===== config.mk =====
export PLATFORM = ihp-sg13g2
export DESIGN_NAME = pong_game_fsm_flat
export DESIGN_NICKNAME = d
export VERILOG_FILES = /design/src/rtl/pong_game_fsm_pkg.sv /design/src/rtl/pong_game_fsm_if.sv /design/src/rtl/pong_game_fsm_paddle_hit.sv /design/src/rtl/pong_game_fsm.sv /design/src/flat_wrapper.sv
export SDC_FILE = /design/constraint.sdc
export NUM_CORES = 1
export LEC_CHECK = 0
export ABC_CLOCK_PERIOD_IN_PS = 2400
export BUFFER_PORTS_ARGS = -buffer_cell sg13g2_buf_2
export CAP_MARGIN = 0
export CORE_AREA = 20 20 89 92
export CTS_CLUSTER_SIZE = 8
export DETAILED_ROUTE_END_ITERATION = 6
export DIE_AREA = 0 0 109 112
export GPL_TIMING_DRIVEN = 0
export PLACE_DENSITY = 0.74
export SLEW_MARGIN = 20
export SYNTH_ARGS = -nofsm -noshare
export SYNTH_HDL_FRONTEND = slang
export SYNTH_HIERARCHICAL = 1
export SYNTH_SLANG_ARGS = --single-unit

===== constraint.sdc =====
create_clock -name i_clk -period 2.4 [get_ports i_clk]
set_clock_uncertainty 0.1 [all_clocks]
set_input_delay 0.36 -clock i_clk [delete_from_list [all_inputs] [get_ports i_clk]]
set_output_delay 0.36 -clock i_clk [all_outputs]
set_load 0.05 [all_outputs]

===== src/rtl/pong_game_fsm_pkg.sv =====
// ---------------------------------------------------------------------------
// pong_game_fsm_pkg
//   Shared pong constants and types: playfield size in grid cells, paddle
//   length, match score limit, coordinate/score widths and the supervisor
//   FSM state type. The ball controller, paddle control and renderer use
//   the same values, so they live in one place.
// ---------------------------------------------------------------------------
package pong_game_fsm_pkg;

  localparam int unsigned GAME_WIDTH    = 40;  // grid columns
  localparam int unsigned GAME_HEIGHT   = 30;  // grid rows
  localparam int unsigned PADDLE_HEIGHT = 6;   // paddle length in rows
  localparam int unsigned SCORE_LIMIT   = 9;   // points that win a match

  localparam int unsigned COORD_W = 6;         // grid coordinate width
  localparam int unsigned SCORE_W = 4;         // score width (limit <= 15)

  typedef enum logic [2:0] {
    ST_IDLE      = 3'd0,
    ST_RUNNING   = 3'd1,
    ST_POINT     = 3'd2,
    ST_CLEANUP   = 3'd3,
    ST_GAME_OVER = 3'd4
  } state_t;

  // Saturating score increment: never moves past the limit.
  function automatic logic [SCORE_W-1:0] score_inc(
    input logic [SCORE_W-1:0] score,
    input logic [SCORE_W-1:0] limit
  );
    return (score >= limit) ? score : score + 1'b1;
  endfunction

endpackage


===== src/rtl/pong_game_fsm_if.sv =====
// ---------------------------------------------------------------------------
// pong_game_fsm_if
//   Signal bundle between the pong game supervisor and its neighbours.
//   Inputs (i_*): debounced start button, ball position from the ball
//   controller, paddle top rows. Outputs (o_*): rally enable for the ball
//   controller, scores, one-cycle point pulses, match-over flag and winner.
//   slave  : the supervisor (consumes i_*, drives o_*)
//   master : the surrounding system / testbench (drives i_*, consumes o_*)
// ---------------------------------------------------------------------------
interface pong_game_fsm_if;
  import pong_game_fsm_pkg::*;

  logic               i_start;
  logic [COORD_W-1:0] i_ball_x;
  logic [COORD_W-1:0] i_ball_y;
  logic [COORD_W-1:0] i_paddle_p1_y;
  logic [COORD_W-1:0] i_paddle_p2_y;

  logic               o_game_active;
  logic [SCORE_W-1:0] o_p1_score;
  logic [SCORE_W-1:0] o_p2_score;
  logic               o_point_p1;
  logic               o_point_p2;
  logic               o_game_over;
  logic               o_winner;

  modport slave (
    input  i_start, i_ball_x, i_ball_y, i_paddle_p1_y, i_paddle_p2_y,
    output o_game_active, o_p1_score, o_p2_score,
           o_point_p1, o_point_p2, o_game_over, o_winner
  );

  modport master (
    output i_start, i_ball_x, i_ball_y, i_paddle_p1_y, i_paddle_p2_y,
    input  o_game_active, o_p1_score, o_p2_score,
           o_point_p1, o_point_p2, o_game_over, o_winner
  );

endinterface


===== src/rtl/pong_game_fsm_paddle_hit.sv =====
// ---------------------------------------------------------------------------
// pong_paddle_hit
//   Combinational test of whether the ball row lies within a paddle span.
//   ball_y_i   : ball row
//   paddle_y_i : paddle top row
//   hit_o      : 1 when paddle_y_i <= ball_y_i < paddle_y_i + PADDLE_HEIGHT
// ---------------------------------------------------------------------------
module pong_paddle_hit
  import pong_game_fsm_pkg::*;
#(
  parameter int unsigned PADDLE_HEIGHT_P = PADDLE_HEIGHT
) (
  input  logic [COORD_W-1:0] ball_y_i,
  input  logic [COORD_W-1:0] paddle_y_i,
  output logic               hit_o
);

  // One extra bit so a paddle near the bottom of the 6-bit range cannot
  // wrap its lower edge around to row 0.
  logic [COORD_W:0] ball_w;
  logic [COORD_W:0] top_w;
  logic [COORD_W:0] end_w;

  always_comb begin
    ball_w = {1'b0, ball_y_i};
    top_w  = {1'b0, paddle_y_i};
    end_w  = top_w + (COORD_W + 1)'(PADDLE_HEIGHT_P);
    hit_o  = (ball_w >= top_w) && (ball_w < end_w);
  end

endmodule


===== src/rtl/pong_game_fsm.sv =====
// ---------------------------------------------------------------------------
// pong_game_fsm
//   Game supervisor for VGA pong on the 25 MHz pixel clock. Starts rallies on
//   a rising edge of the start button, detects paddle misses at the goal
//   columns, keeps both scores, and ends the match at the score limit.
//   i_clk : pixel clock
//   i_rst : synchronous, active-high reset
//   bus   : pong_game_fsm_if.slave (start, ball/paddle positions in;
//           rally enable, scores, point pulses, game over, winner out)
//   All outputs are registered.
// ---------------------------------------------------------------------------
module pong_game_fsm
  import pong_game_fsm_pkg::*;
#(
  parameter int unsigned c_game_width    = GAME_WIDTH,
  parameter int unsigned c_game_height   = GAME_HEIGHT,
  parameter int unsigned c_paddle_height = PADDLE_HEIGHT,
  parameter int unsigned c_score_limit   = SCORE_LIMIT
) (
  input  logic           i_clk,
  input  logic           i_rst,
  pong_game_fsm_if.slave bus
);

  localparam logic [COORD_W-1:0] GOAL_P1   = '0;
  localparam logic [COORD_W-1:0] GOAL_P2   = COORD_W'(c_game_width - 1);
  localparam logic [COORD_W-1:0] CENTRE_X  = COORD_W'(c_game_width / 2);
  localparam logic [COORD_W-1:0] CENTRE_Y  = COORD_W'(c_game_height / 2);
  localparam logic [SCORE_W-1:0] SCORE_MAX = SCORE_W'(c_score_limit);

  state_t             state_q, state_d;
  logic               start_q;
  logic [SCORE_W-1:0] p1_score_q, p1_score_d;
  logic [SCORE_W-1:0] p2_score_q, p2_score_d;
  logic               active_q, active_d;
  logic               point_p1_q, point_p1_d;
  logic               point_p2_q, point_p2_d;
  logic               game_over_q, game_over_d;
  logic               winner_q, winner_d;

  logic start_rise;
  logic p1_hit, p2_hit;
  logic p1_miss, p2_miss;
  logic ball_centred;
  logic limit_reached;

  pong_paddle_hit #(.PADDLE_HEIGHT_P(c_paddle_height)) u_hit_p1 (
    .ball_y_i   (bus.i_ball_y),
    .paddle_y_i (bus.i_paddle_p1_y),
    .hit_o      (p1_hit)
  );

  pong_paddle_hit #(.PADDLE_HEIGHT_P(c_paddle_height)) u_hit_p2 (
    .ball_y_i   (bus.i_ball_y),
    .paddle_y_i (bus.i_paddle_p2_y),
    .hit_o      (p2_hit)
  );

  always_comb begin
    start_rise    = bus.i_start & ~start_q;
    p1_miss       = (bus.i_ball_x == GOAL_P1) && !p1_hit;
    p2_miss       = (bus.i_ball_x == GOAL_P2) && !p2_hit;
    ball_centred  = (bus.i_ball_x == CENTRE_X) && (bus.i_ball_y == CENTRE_Y);
    limit_reached = (p1_score_q == SCORE_MAX) || (p2_score_q == SCORE_MAX);
  end

  // State register plus registered outputs.
  always_ff @(posedge i_clk) begin
    if (i_rst) begin
      state_q     <= ST_IDLE;
      start_q     <= bus.i_start;  // a button held through reset is not an edge
      p1_score_q  <= '0;
      p2_score_q  <= '0;
      active_q    <= 1'b0;
      point_p1_q  <= 1'b0;
      point_p2_q  <= 1'b0;
      game_over_q <= 1'b0;
      winner_q    <= 1'b0;
    end else begin
      state_q     <= state_d;
      start_q     <= bus.i_start;
      p1_score_q  <= p1_score_d;
      p2_score_q  <= p2_score_d;
      active_q    <= active_d;
      point_p1_q  <= point_p1_d;
      point_p2_q  <= point_p2_d;
      game_over_q <= game_over_d;
      winner_q    <= winner_d;
    end
  end

  // Next-state logic.
  always_comb begin
    state_d = state_q;
    unique case (state_q)
      ST_IDLE:      if (start_rise) state_d = ST_RUNNING;
      ST_RUNNING:   if (p1_miss || p2_miss) state_d = ST_POINT;
      ST_POINT:     state_d = limit_reached ? ST_GAME_OVER : ST_CLEANUP;
      // Wait for the ball controller to recentre so a stale goal position
      // cannot score again on the next start.
      ST_CLEANUP:   if (ball_centred) state_d = ST_IDLE;
      ST_GAME_OVER: if (start_rise) state_d = ST_IDLE;
      default:      state_d = ST_IDLE;
    endcase
  end

  // Output logic: next values for the registered outputs. Flags follow the
  // state being entered so they change on the same edge as the state.
  always_comb begin
    p1_score_d = p1_score_q;
    p2_score_d = p2_score_q;
    point_p1_d = 1'b0;
    point_p2_d = 1'b0;

    if (state_q == ST_RUNNING) begin
      if (p1_miss) begin
        p2_score_d = score_inc(p2_score_q, SCORE_MAX);
        point_p2_d = 1'b1;
      end else if (p2_miss) begin
        p1_score_d = score_inc(p1_score_q, SCORE_MAX);
        point_p1_d = 1'b1;
      end
    end

    if (state_q == ST_GAME_OVER && start_rise) begin
      p1_score_d = '0;
      p2_score_d = '0;
    end

    active_d    = (state_d == ST_RUNNING);
    game_over_d = (state_d == ST_GAME_OVER);
    winner_d    = (state_d == ST_GAME_OVER) && (p2_score_d == SCORE_MAX);
  end

  assign bus.o_game_active = active_q;
  assign bus.o_p1_score    = p1_score_q;
  assign bus.o_p2_score    = p2_score_q;
  assign bus.o_point_p1    = point_p1_q;
  assign bus.o_point_p2    = point_p2_q;
  assign bus.o_game_over   = game_over_q;
  assign bus.o_winner      = winner_q;

endmodule


===== src/flat_wrapper.sv =====
// flat-port wrapper written by rule: the top's interface ports become plain ports
module pong_game_fsm_flat import pong_game_fsm_pkg::*;
#(
  parameter int unsigned c_game_width    = GAME_WIDTH,
  parameter int unsigned c_game_height   = GAME_HEIGHT,
  parameter int unsigned c_paddle_height = PADDLE_HEIGHT,
  parameter int unsigned c_score_limit   = SCORE_LIMIT
)
  (i_clk, i_rst, bus_i_start, bus_i_ball_x, bus_i_ball_y, bus_i_paddle_p1_y, bus_i_paddle_p2_y, bus_o_game_active, bus_o_p1_score, bus_o_p2_score, bus_o_point_p1, bus_o_point_p2, bus_o_game_over, bus_o_winner);
  pong_game_fsm_if bus_i ();
  input  logic i_clk;
  input  logic i_rst;
  input wire logic [$bits(bus_i.i_start)-1:0] bus_i_start;
  input wire logic [$bits(bus_i.i_ball_x)-1:0] bus_i_ball_x;
  input wire logic [$bits(bus_i.i_ball_y)-1:0] bus_i_ball_y;
  input wire logic [$bits(bus_i.i_paddle_p1_y)-1:0] bus_i_paddle_p1_y;
  input wire logic [$bits(bus_i.i_paddle_p2_y)-1:0] bus_i_paddle_p2_y;
  output wire logic [$bits(bus_i.o_game_active)-1:0] bus_o_game_active;
  output wire logic [$bits(bus_i.o_p1_score)-1:0] bus_o_p1_score;
  output wire logic [$bits(bus_i.o_p2_score)-1:0] bus_o_p2_score;
  output wire logic [$bits(bus_i.o_point_p1)-1:0] bus_o_point_p1;
  output wire logic [$bits(bus_i.o_point_p2)-1:0] bus_o_point_p2;
  output wire logic [$bits(bus_i.o_game_over)-1:0] bus_o_game_over;
  output wire logic [$bits(bus_i.o_winner)-1:0] bus_o_winner;
  assign bus_i.i_start = bus_i_start;
  assign bus_i.i_ball_x = bus_i_ball_x;
  assign bus_i.i_ball_y = bus_i_ball_y;
  assign bus_i.i_paddle_p1_y = bus_i_paddle_p1_y;
  assign bus_i.i_paddle_p2_y = bus_i_paddle_p2_y;
  assign bus_o_game_active = bus_i.o_game_active;
  assign bus_o_p1_score = bus_i.o_p1_score;
  assign bus_o_p2_score = bus_i.o_p2_score;
  assign bus_o_point_p1 = bus_i.o_point_p1;
  assign bus_o_point_p2 = bus_i.o_point_p2;
  assign bus_o_game_over = bus_i.o_game_over;
  assign bus_o_winner = bus_i.o_winner;
  pong_game_fsm #(.c_game_width(c_game_width), .c_game_height(c_game_height), .c_paddle_height(c_paddle_height), .c_score_limit(c_score_limit)) u_core (.i_clk(i_clk), .i_rst(i_rst), .bus(bus_i));
endmodule

* Word-level counts from Yosys, hierarchy flattened
Cells that the tools add are included.
Operators by class: $add $sub $neg 4, order comparisons 6, equal/unequal tests 12, muxes and demuxes 12, bitwise gates (word level) 5, reductions and logical operators 17
Operators with widths (number):
- 4-bit two-way mux | 4
- 3-bit two-way mux | 5
- 3-bit one-hot mux with 5 select lines | 1
- 6-bit by 3-bit adder with 7-bit output, second input constant | 2
- 6-bit by 7-bit less-than comparator with 1-bit output | 2
- 4-bit equality test, second input constant | 3
- 6-bit greater-or-equal comparator | 2
- 4-bit by 1-bit adder with 4-bit output, second input constant | 2
- 4-bit greater-or-equal comparator, second input constant | 2
- 1-bit logical AND | 7
- 3-bit by 1-bit equality test with 1-bit output, second input constant | 2
- 3-bit by 2-bit equality test with 1-bit output, second input constant | 2
- 3-bit equality test, second input constant | 2
- 6-bit by 4-bit equality test with 1-bit output, second input constant | 1
- 6-bit by 5-bit equality test with 1-bit output, second input constant | 1
- 6-bit equality test, second input constant | 1
- 6-bit zero test | 1
- 1-bit NOT | 4
- 4-bit AND reduction | 1
- 2-bit OR reduction | 2
- 3-bit zero test | 1
- 3-bit OR reduction | 1
- 1-bit zero test | 2
- 1-bit logical OR | 2
- other kinds (2) | 3
Word-level totals: bits in registers 17, input port bits 27, output and inout bits 13

* Longest topological paths before layout
Gate-level depths: netlist of run 1.
depth after elaboration 10, mapped depth 11, mapped depth without buffers 11

* Cells and area by module
Netlist of run 1, hierarchy kept.
Modules (own cells, without submodules):
- pong_game_fsm | instances 1, cells an instance 90, area an instance 1524.1 um2, sequential area each 783.8 um2
- pong_paddle_hit | instances 2, cells an instance 41, area an instance 361.0 um2, sequential area each 0.0 um2

* Least setup slack after synthesis of run 1
No wires, ideal clock.
kind input -> register, start input bus_i_ball_y[0], end register u_core.p2_score_q[2], in the netlist u_core/bus.o_p2_score[2], setup time 0.121 ns, arrival time 1.560 ns, data required time 2.179 ns, slack 0.619 ns, stages 11, path buffers 0, cell sequence nand2b_1 > o21ai_1 > a21o_1 > a21oi_1 > o21ai_1 > a22oi_1 > nor4_2 > and4_2 > nand4_1 > xor2_1 > nor2_2
On the way: cells in the longest elaborated chain, start to end 7, elaborated cells on any way between the ends 8, classes of those cells order compare (2); mux (3); reduce/logical (3)
Ends and longest elaborated chain:
- start, declared | RTL line flat_wrapper.sv:15 | input wire logic [$bits(bus_i.i_ball_y)-1:0] bus_i_ball_y;
- 6-bit by 7-bit less-than comparator with 1-bit output or 6-bit greater-or-equal comparator (tied branches) | RTL line pong_game_fsm_paddle_hit.sv:28 | hit_o = (ball_w >= top_w) && (ball_w < end_w);
- 1-bit logical AND * | RTL line pong_game_fsm_paddle_hit.sv:28
- named net u_core.p1_hit | RTL line pong_game_fsm.sv:42 | logic p1_hit, p2_hit;
- 1-bit zero test * | RTL line pong_game_fsm.sv:61 | p1_miss = (bus.i_ball_x == GOAL_P1) && !p1_hit;
- 1-bit logical AND * | RTL line pong_game_fsm.sv:61
- 4-bit two-way mux * | RTL line pong_game_fsm.sv:116 | if (p1_miss) begin
- 4-bit two-way mux * | RTL line pong_game_fsm.sv:115 | if (state_q == ST_RUNNING) begin
- 4-bit two-way mux * | RTL line pong_game_fsm.sv:125 | if (state_q == ST_GAME_OVER && start_rise) begin
- end signal, assigned | RTL line pong_game_fsm.sv:83 | p2_score_q <= p2_score_d;
- end, declared | RTL line pong_game_fsm.sv:34 | logic [SCORE_W-1:0] p2_score_q, p2_score_d;
Mark *: on every way through the listed nets, which the timed path passes. The rest lies on a longest branch. A chain may end at the register's enable or synchronous reset.

* Final worst setup path of run 1
start input bus_i_ball_y[1], end register u_core.p2_score_q[2], in the netlist u_core/bus.o_p2_score[2]
The elaborated chain is that of the path after synthesis.

==> metrics.txt, run 1 <==
Period minus WS final 1.90 ns; layout overhead on the synthesized area 23.6%; Vias 1247; CP Cell Sequence buf_2 > buf_1 > nor2b_1 > o21ai_1 > a21o_1 > a21oi_1 > o21ai_1 > a22oi_1 > nor4_2 > and4_2 > nand4_1 > xor2_1 > nor2_2; I/O pin count 40; Root Buffer buf_2; warnings from Yosys 6; largest family of logic cells by synthesized area simple AND/OR/NAND/NOR gates; Compound-Gate Fraction of Synth Area 0.191; post-route setup slack 0.499 ns; Max FO, Critical Path 8; drt drc 0; Mapped Cells 172; xor/xnor share of the synthesized area 0.0517; grt ovf 0; CTS tree built; Critical Path Most Common Cell o21ai_1; syn avg cell area 13.1 um^2; row count 18; Worst EP arrival 1.86 ns; largest net degree at the start of global routing 9; area of the core 4670 um^2; max-fanout violation count 0; CTS Sinks 16; Routed WL 4.48 mm; Well-Tap Cells 0; Clk Latency, worst-skew pair 0.19 ns; vias in the first global route 1278; HPWL after DPL 3.73 mm; Pwr Total 548 uW; CP bufs+invs 2; setup repair bufs after CTS 0; Clock transition at path regs 0.05 ns; first-pass GRT wire length 7.36 mm; f_max 526 MHz; register area share after synthesis 0.349; Period Utilization, post-route 0.792; non-filler cells, final 234; Slew Viols, Final 0; worst slew pin tran 0.227 ns; Placer Congestion 0.522; slowest stage delay, CP 0.24 ns; Post-Syn Area 2250 um^2; initial antenna violation count 0; H-tree Lvls 2; die width 109 um; Routed WL per cell 19.1 um; Setup Viol. Count Final 0; simple-gate area share of the yosys netlist 0.355; Crit path max-delay family simple AND/OR/NAND/NOR gates; reg2reg setup slack 1.22 ns; storage element area 784 um^2; synthesized flop and latch total 16; Peak VDD IR 1.34 mV; die height 112 um; Leakage 0.123 uW; dpl ws 0.333 ns; area of the multi-input gates 1340 um^2; Power Density 197 nW/um^2; layout cell share with drive strength beyond 1 0.244; Crit. End Element flip-flop; Pre-antenna DRT Iters 4; Netlist cell types 28; Initial DRC Count 62; CTS Hold Bufs 0; status finished clean; IO buf count 39; total of max-cap violations 0; antenna-violating nets left 0; n_diodes 0; placed cell count 229; # resized after CTS 0; final setup TNS 0 ns; CP Class input port to flip-flop; final hold vios 0; Worst setup SP type input port; total track usage 0.0541; # nets final 263; Starting Density 0.481; RSZ-0062 raised after global routing false; DR vias/cell 5.33; fill count 293; Worst Hold Class input port to flip-flop; critical path's slowest cell and4_2; Clock Tree Buf Depth 2; Req. time, crit path 2.36 ns; Worst slew margin 0.910; die area 12200 um^2; post-synthesis mux area share 0; TritonCTS buffer count 5
==> per-stage QoR <==
stage | area, um^2 | hold WS (ns) | utilization
final | 2780 | 0.175 | 0.594
after global routing | 2780 | 0.147 | 0.594
after CTS | 2780 | 0.171 | 0.594
after detailed placement | 2730 | 0.236 | 0.585
after global placement | 2710 | 0.235 | 0.580
after floorplan | 2360 | 0.238 | -
==> report_power, final <==
group	total, uW	switching (uW)	internal [uW]
registers	365	1.61	363
logic	86.3	49.1	37.2
clock network	97.1	55.9	41.1
total	548	107	442
==> per-layer routing <==
layer / vias up / wire length [um] / GRT usage
Metal5: - / 0 / 0
Metal4: 0 / 64 / 0
Metal3: 13 / 1820 / 0.0781
Metal2: 523 / 2600 / 0.149
Metal1: 711 / - / -
==> cells in the final DEF, fill, tap and decap left out, drive strengths merged <==
| cell type | netlist | final |
|---|---|---|
| nor4 | 3 | 3 |
| or3 | 2 | 2 |
| nand3b | 1 | 1 |
| a21o | 4 | 4 |
| nor2b | 8 | 8 |
| xnor2 | 6 | 6 |
| nand4 | 6 | 6 |
| nor2 | 29 | 29 |
| a22oi | 5 | 5 |
| and4 | 1 | 1 |
| nor3 | 4 | 4 |
| xor2 | 2 | 2 |
| buf | 2 | 49 |
| a221oi | 3 | 3 |
| tiehi | 1 | 16 |
| nand2b | 11 | 11 |
| nand2 | 15 | 15 |
| a21oi | 13 | 13 |
| and2 | 3 | 3 |
| or4 | 1 | 1 |
| o21ai | 18 | 18 |
| nand3 | 2 | 2 |
| inv | 16 | 16 |
| dfrbpq | 16 | 16 |
==> path summary, 6_finish.rpt <==
check	from	endpoint	cells past startpoint
setup reg to reg	u_core/state_q[0]	u_core/bus.o_p2_score[2]	5
hold reg to reg	u_core/bus.o_p2_score[0]	u_core/bus.o_p2_score[0]	2
hold / removal	bus_i_start	u_core/start_q	1
setup / recovery	bus_i_ball_y[1]	u_core/bus.o_p2_score[2]	13
==> synthesized netlist by cell type, drive strengths merged <==
cell type   n  area [um^2]
a21o        4         50.8
nand2b     11         99.8
nand3b      1         12.7
or3         2         29.0
inv        16         87.1
buf         2         23.6
nand4       6         65.3
nor2       29          221
or4         1         14.5
a22oi       5         54.2
nor2b       8         76.2
xnor2       6         87.1
a221oi      3         43.5
xor2        2         29.0
nor3        4         43.5
dfrbpq     16          784
tiehi       1         7.26
a21oi      13          118
nor4        3         65.3
nand3       2         18.1
and2        3         27.2
and4        1         16.3
nand2      15          109
o21ai      18          163
==> cell families after synthesis <==
kind of cell,Yosys count
AO/OA/AOI/OAI,43
XOR/XNOR,8
buffers and inverters,18
flip-flops,16
other,1
AND/OR/NAND/NOR,86
==> registers in the layout (all words and copies together), names as in the netlist <==
signal                    cells
u_core/bus.o_game_active      1
u_core/bus.o_p1_score         4
u_core/bus.o_p2_score         4
u_core/bus.o_point_p1         1
u_core/bus.o_point_p2         1
u_core/bus.o_winner           1
u_core/start_q                1
u_core/state_q                3
==> final cells by class <==
cell class,count,share of cell area
flip-flops and latches,16,0.282
inverters,16,0.0314
repair buffers,42,0.135
clock buffers,5,0.0163
plain buffers,2,0.00850
tie cells,16,0.0418
multi-input cells,137,0.484
(Power assumes the default switching activity.)
==> run 2: changes to the inputs <==
--- a/config.mk
+++ b/config.mk
@@ -5,15 +5,16 @@
 export SDC_FILE = /design/constraint.sdc
 export NUM_CORES = 1
 export LEC_CHECK = 0
-export ABC_CLOCK_PERIOD_IN_PS = 2400
+export ABC_AREA = 1
+export ABC_CLOCK_PERIOD_IN_PS = 1800
 export BUFFER_PORTS_ARGS = -buffer_cell sg13g2_buf_2
 export CAP_MARGIN = 0
-export CORE_AREA = 20 20 89 92
+export CORE_AREA = 20 20 93 96
 export CTS_CLUSTER_SIZE = 8
 export DETAILED_ROUTE_END_ITERATION = 6
-export DIE_AREA = 0 0 109 112
+export DIE_AREA = 0 0 113 116
 export GPL_TIMING_DRIVEN = 0
-export PLACE_DENSITY = 0.74
+export PLACE_DENSITY = 0.73
 export SLEW_MARGIN = 20
 export SYNTH_ARGS = -nofsm -noshare
 export SYNTH_HDL_FRONTEND = slang
==> constraint.sdc (replaced) <==
create_clock -name i_clk -period 1.8 [get_ports i_clk]
set_clock_uncertainty 0.1 [all_clocks]
set_input_delay 0.27 -clock i_clk [delete_from_list [all_inputs] [get_ports i_clk]]
set_output_delay 0.27 -clock i_clk [all_outputs]
set_load 0.05 [all_outputs]
==> run 2 against run 1 <==
Against the previous run: synthesized cell count increased by 33%; first-iteration DRC count fell by 24%; clock-buffer cell count unchanged; largest cell class unchanged; final cell count up 23%; wire length increased by 8.0%; critical path depth is 5 higher; flip-flop and latch count is the same; combinational power increased by 41%; via count is 13% higher; synthesized area grew 14%; non-clock buffer count is 5 lower.
==> metrics.txt, run 2 <==
Yosys top cell area share 0.307 (-0.0419); IO buf count 39 (unchanged); grt ovf 0 (unchanged); top post-synthesis cells by area dfrbpq_1 (31%), nand2_1 (13%), nor2_2 (9.4%), inv_1 (8.1%), nor2_1 (6.8%); first-pass GRT wire length 8.21 mm (+12%); Mapped Cells 228 (+33%); Critical Path Most Common Cell nor2_2; CTS Sinks 16 (unchanged); f_max 667 MHz; Placer Congestion 0.515 (-1.3%); top cells by count, synth nand2_1 (44), inv_1 (38), nor2_1 (24); register area share after synthesis 0.307 (-0.0419); Pre-antenna DRT Iters 4 (unchanged); Clock Tree Buf Depth 2 (unchanged); Max FO, Critical Path 7 (-1); syn avg cell area 11.2 um^2 (-14%); layout overhead on the synthesized area 21.0%; Worst Hold Depth 1 (unchanged); Period Utilization, post-route 0.833; reg2reg setup slack 0.73 ns (-0.49 ns); warnings from Yosys 6 (unchanged); antenna-violating nets left 0 (unchanged); Vias 1406 (+13%); I/O pin count 40 (unchanged); count leader, synth nand2_1; total track usage 0.0556 (+0.00151); Clock transition at path regs 0.03 ns (-0.02 ns); Power Density 254 nW/um^2 (+29%); layout cell share with drive strength beyond 1 0.286 (+0.0421); CP Class input port to flip-flop; Clk Latency, worst-skew pair 0.18 ns (about the same); worst slew pin tran 0.126 ns (-0.101 ns); Slew Viols, Final 0 (unchanged); CP Cell Sequence buf_2 > nor2_2 > nor2_2 > nor2_2 > nor2_2 > nor2_2 > nor2_2 > nand3_1 > a21oi_1 > inv_1 > nand2_2 > nor2_2 > nand3_1 > nor2_1 > nor2_1 > nand2_1 > nand2_1 > nor2_2; H-tree Lvls 2 (unchanged); # nets final 316 (+20%); Req. time, crit path 1.77 ns (-0.59 ns); min-delay src bus_i_start; reg-to-reg endpoint u_core/bus.o_winner; Crit. End Element flip-flop; Peak VDD IR 2.97 mV (+120%); Worst EP arrival 1.47 ns (-0.39 ns); commonest non-fill, non-tap cell in the layout nand2_1; # resized after CTS 0 (unchanged); Top FF cell, synth dfrbpq_1; Crit path max-delay family simple AND/OR/NAND/NOR gates; HPWL after DPL 4.16 mm (+12%); Period minus WS final 1.50 ns; die width 113 um (+3.7%); Leakage 0.139 uW (+12%); RSZ-0062 raised after global routing false; setup repair bufs after CTS 0 (unchanged); row count 19 (+1); Routed WL per cell 16.9 um (-12%); max-fanout violation count 0 (unchanged); initial antenna violation count 0 (unchanged); Worst slew margin 0.950 (+0.0403); area of the core 5210 um^2 (+11%); Initial DRC Count 47 (-24%); r2r worst-path depth 9 (+4); largest net degree at the start of global routing 8 (-1); Well-Tap Cells 0 (unchanged); die height 116 um (+3.6%); Core Util, Final 0.593 (-0.00117); final setup TNS 0 ns (unchanged); drt drc 0 (unchanged); WHS Endpoint u_core/start_q; CTS Hold Bufs 0 (unchanged); vias in the first global route 1447 (+13%); critical path's slowest cell nor2_2; Yosys top cell by area dfrbpq_1; DR vias/cell 4.90 (-8.1%); slowest stage delay, CP 0.11 ns (-0.13 ns); Netlist cell types 22 (-21%); die area 13100 um^2 (+7.4%); CP bufs+invs 2 (unchanged); most frequent cells in the layout nand2_1 (44), buf_2 (39), inv_1 (38); synthesized flop and latch total 16 (unchanged); final hold vios 0 (unchanged); TritonCTS buffer count 5 (unchanged); Worst setup SP type input port; Starting Density 0.490 (+0.00945); Root Buffer buf_4; Worst R2R Start u_core/state_q[2]; CTS tree built; n_diodes 0 (unchanged); Worst Hold Class input port to flip-flop; total of max-cap violations 0 (unchanged); Routed WL 4.84 mm (+8.0%); Setup Viol. Count Final 0 (unchanged); status finished clean; Post-Syn Area 2550 um^2 (+14%)
==> run 2: cell types whose count changed in the layout (fill, tap and decap cells not counted), sizes merged, moves of 7 or more <==
cell,before,now
nand2,15,49
inv,16,43
nor2,29,46
nand3,2,14
o21ai,18,11
==> run 2: worst max-delay path by stage <==
| stage | startpoint | endpoint | slack, ns | depth (start not counted) |
|---|---|---|---|---|
| 6_report | bus_i_paddle_p1_y[1] | u_core/bus.o_winner | 0.30 | 18 |
| 5_1_grt | bus_i_paddle_p1_y[1] | u_core/bus.o_winner | 0.15 | 18 |
| 4_1_cts | bus_i_paddle_p1_y[1] | u_core/bus.o_winner | 0.30 | 18 |
| 3_3_place_gp | bus_i_paddle_p1_y[1] | u_core/bus.o_winner | 0.14 | 16 |
| 2_1_floorplan | bus_i_paddle_p1_y[2] | u_core/bus.o_winner | 0.37 | 17 |
| 3_5_place_dp | bus_i_paddle_p1_y[1] | u_core/bus.o_winner | 0.11 | 18 |
==> run 2: layout make-up <==
class                      instances  area, um^2
clock buffer                       5        72.6
sequential                        16         784
multi-input combinational        168        1520
timing repair buffer              39         354
tie                               16         116
fill                             331        2120
inverter                          43         243
==> run 2: cells by family (layout without fill, tap and decap cells) <==
family,Yosys count,in the layout,synth area share
AO/OA/AOI/OAI,31,31,0.113
flip-flops,16,16,0.307
other,1,16,0.00284
AND/OR/NAND/NOR,136,136,0.476
buffers and inverters,43,87,0.0952
XOR/XNOR,1,1,0.00569
==> run 2: report_power, final <==
group / switching, uW / total, uW / internal, uW
clock: 75.9 / 178 / 101
sequential: 1.46 / 486 / 485
combinational: 73.5 / 122 / 48.3
==> run 2: through the flow <==
stage	cell area (um^2)	instances	setup WS (ns)	hold WS (ns)	power, uW
floorplan	2660	243	0.374	0.202	567
detailed placement	3020	282	0.108	0.222	612
global route	3090	287	0.146	0.0690	829
CTS	3090	287	0.297	0.0775	793
finish	3090	287	0.301	0.0837	786
global placement	3020	282	0.137	0.223	611
==> run 2: layer usage <==
layer | wire (um) | part of all wire | vias up | track usage
Metal2 | 2870 | 0.59 | 571 | 0.152
Metal1 | - | - | 831 | -
Metal5 | 0 | 0 | - | 0
Metal3 | 1950 | 0.40 | 4 | 0.0789
Metal4 | 13 | 0.0027 | 0 | 0
==> run 2: worst reg2reg max path: cells and delay by family, from the launching register on <==
kind	cells	stage delay, ns
simple gates	8	0.56
flops	1	0.21
buf+inv	1	0.06
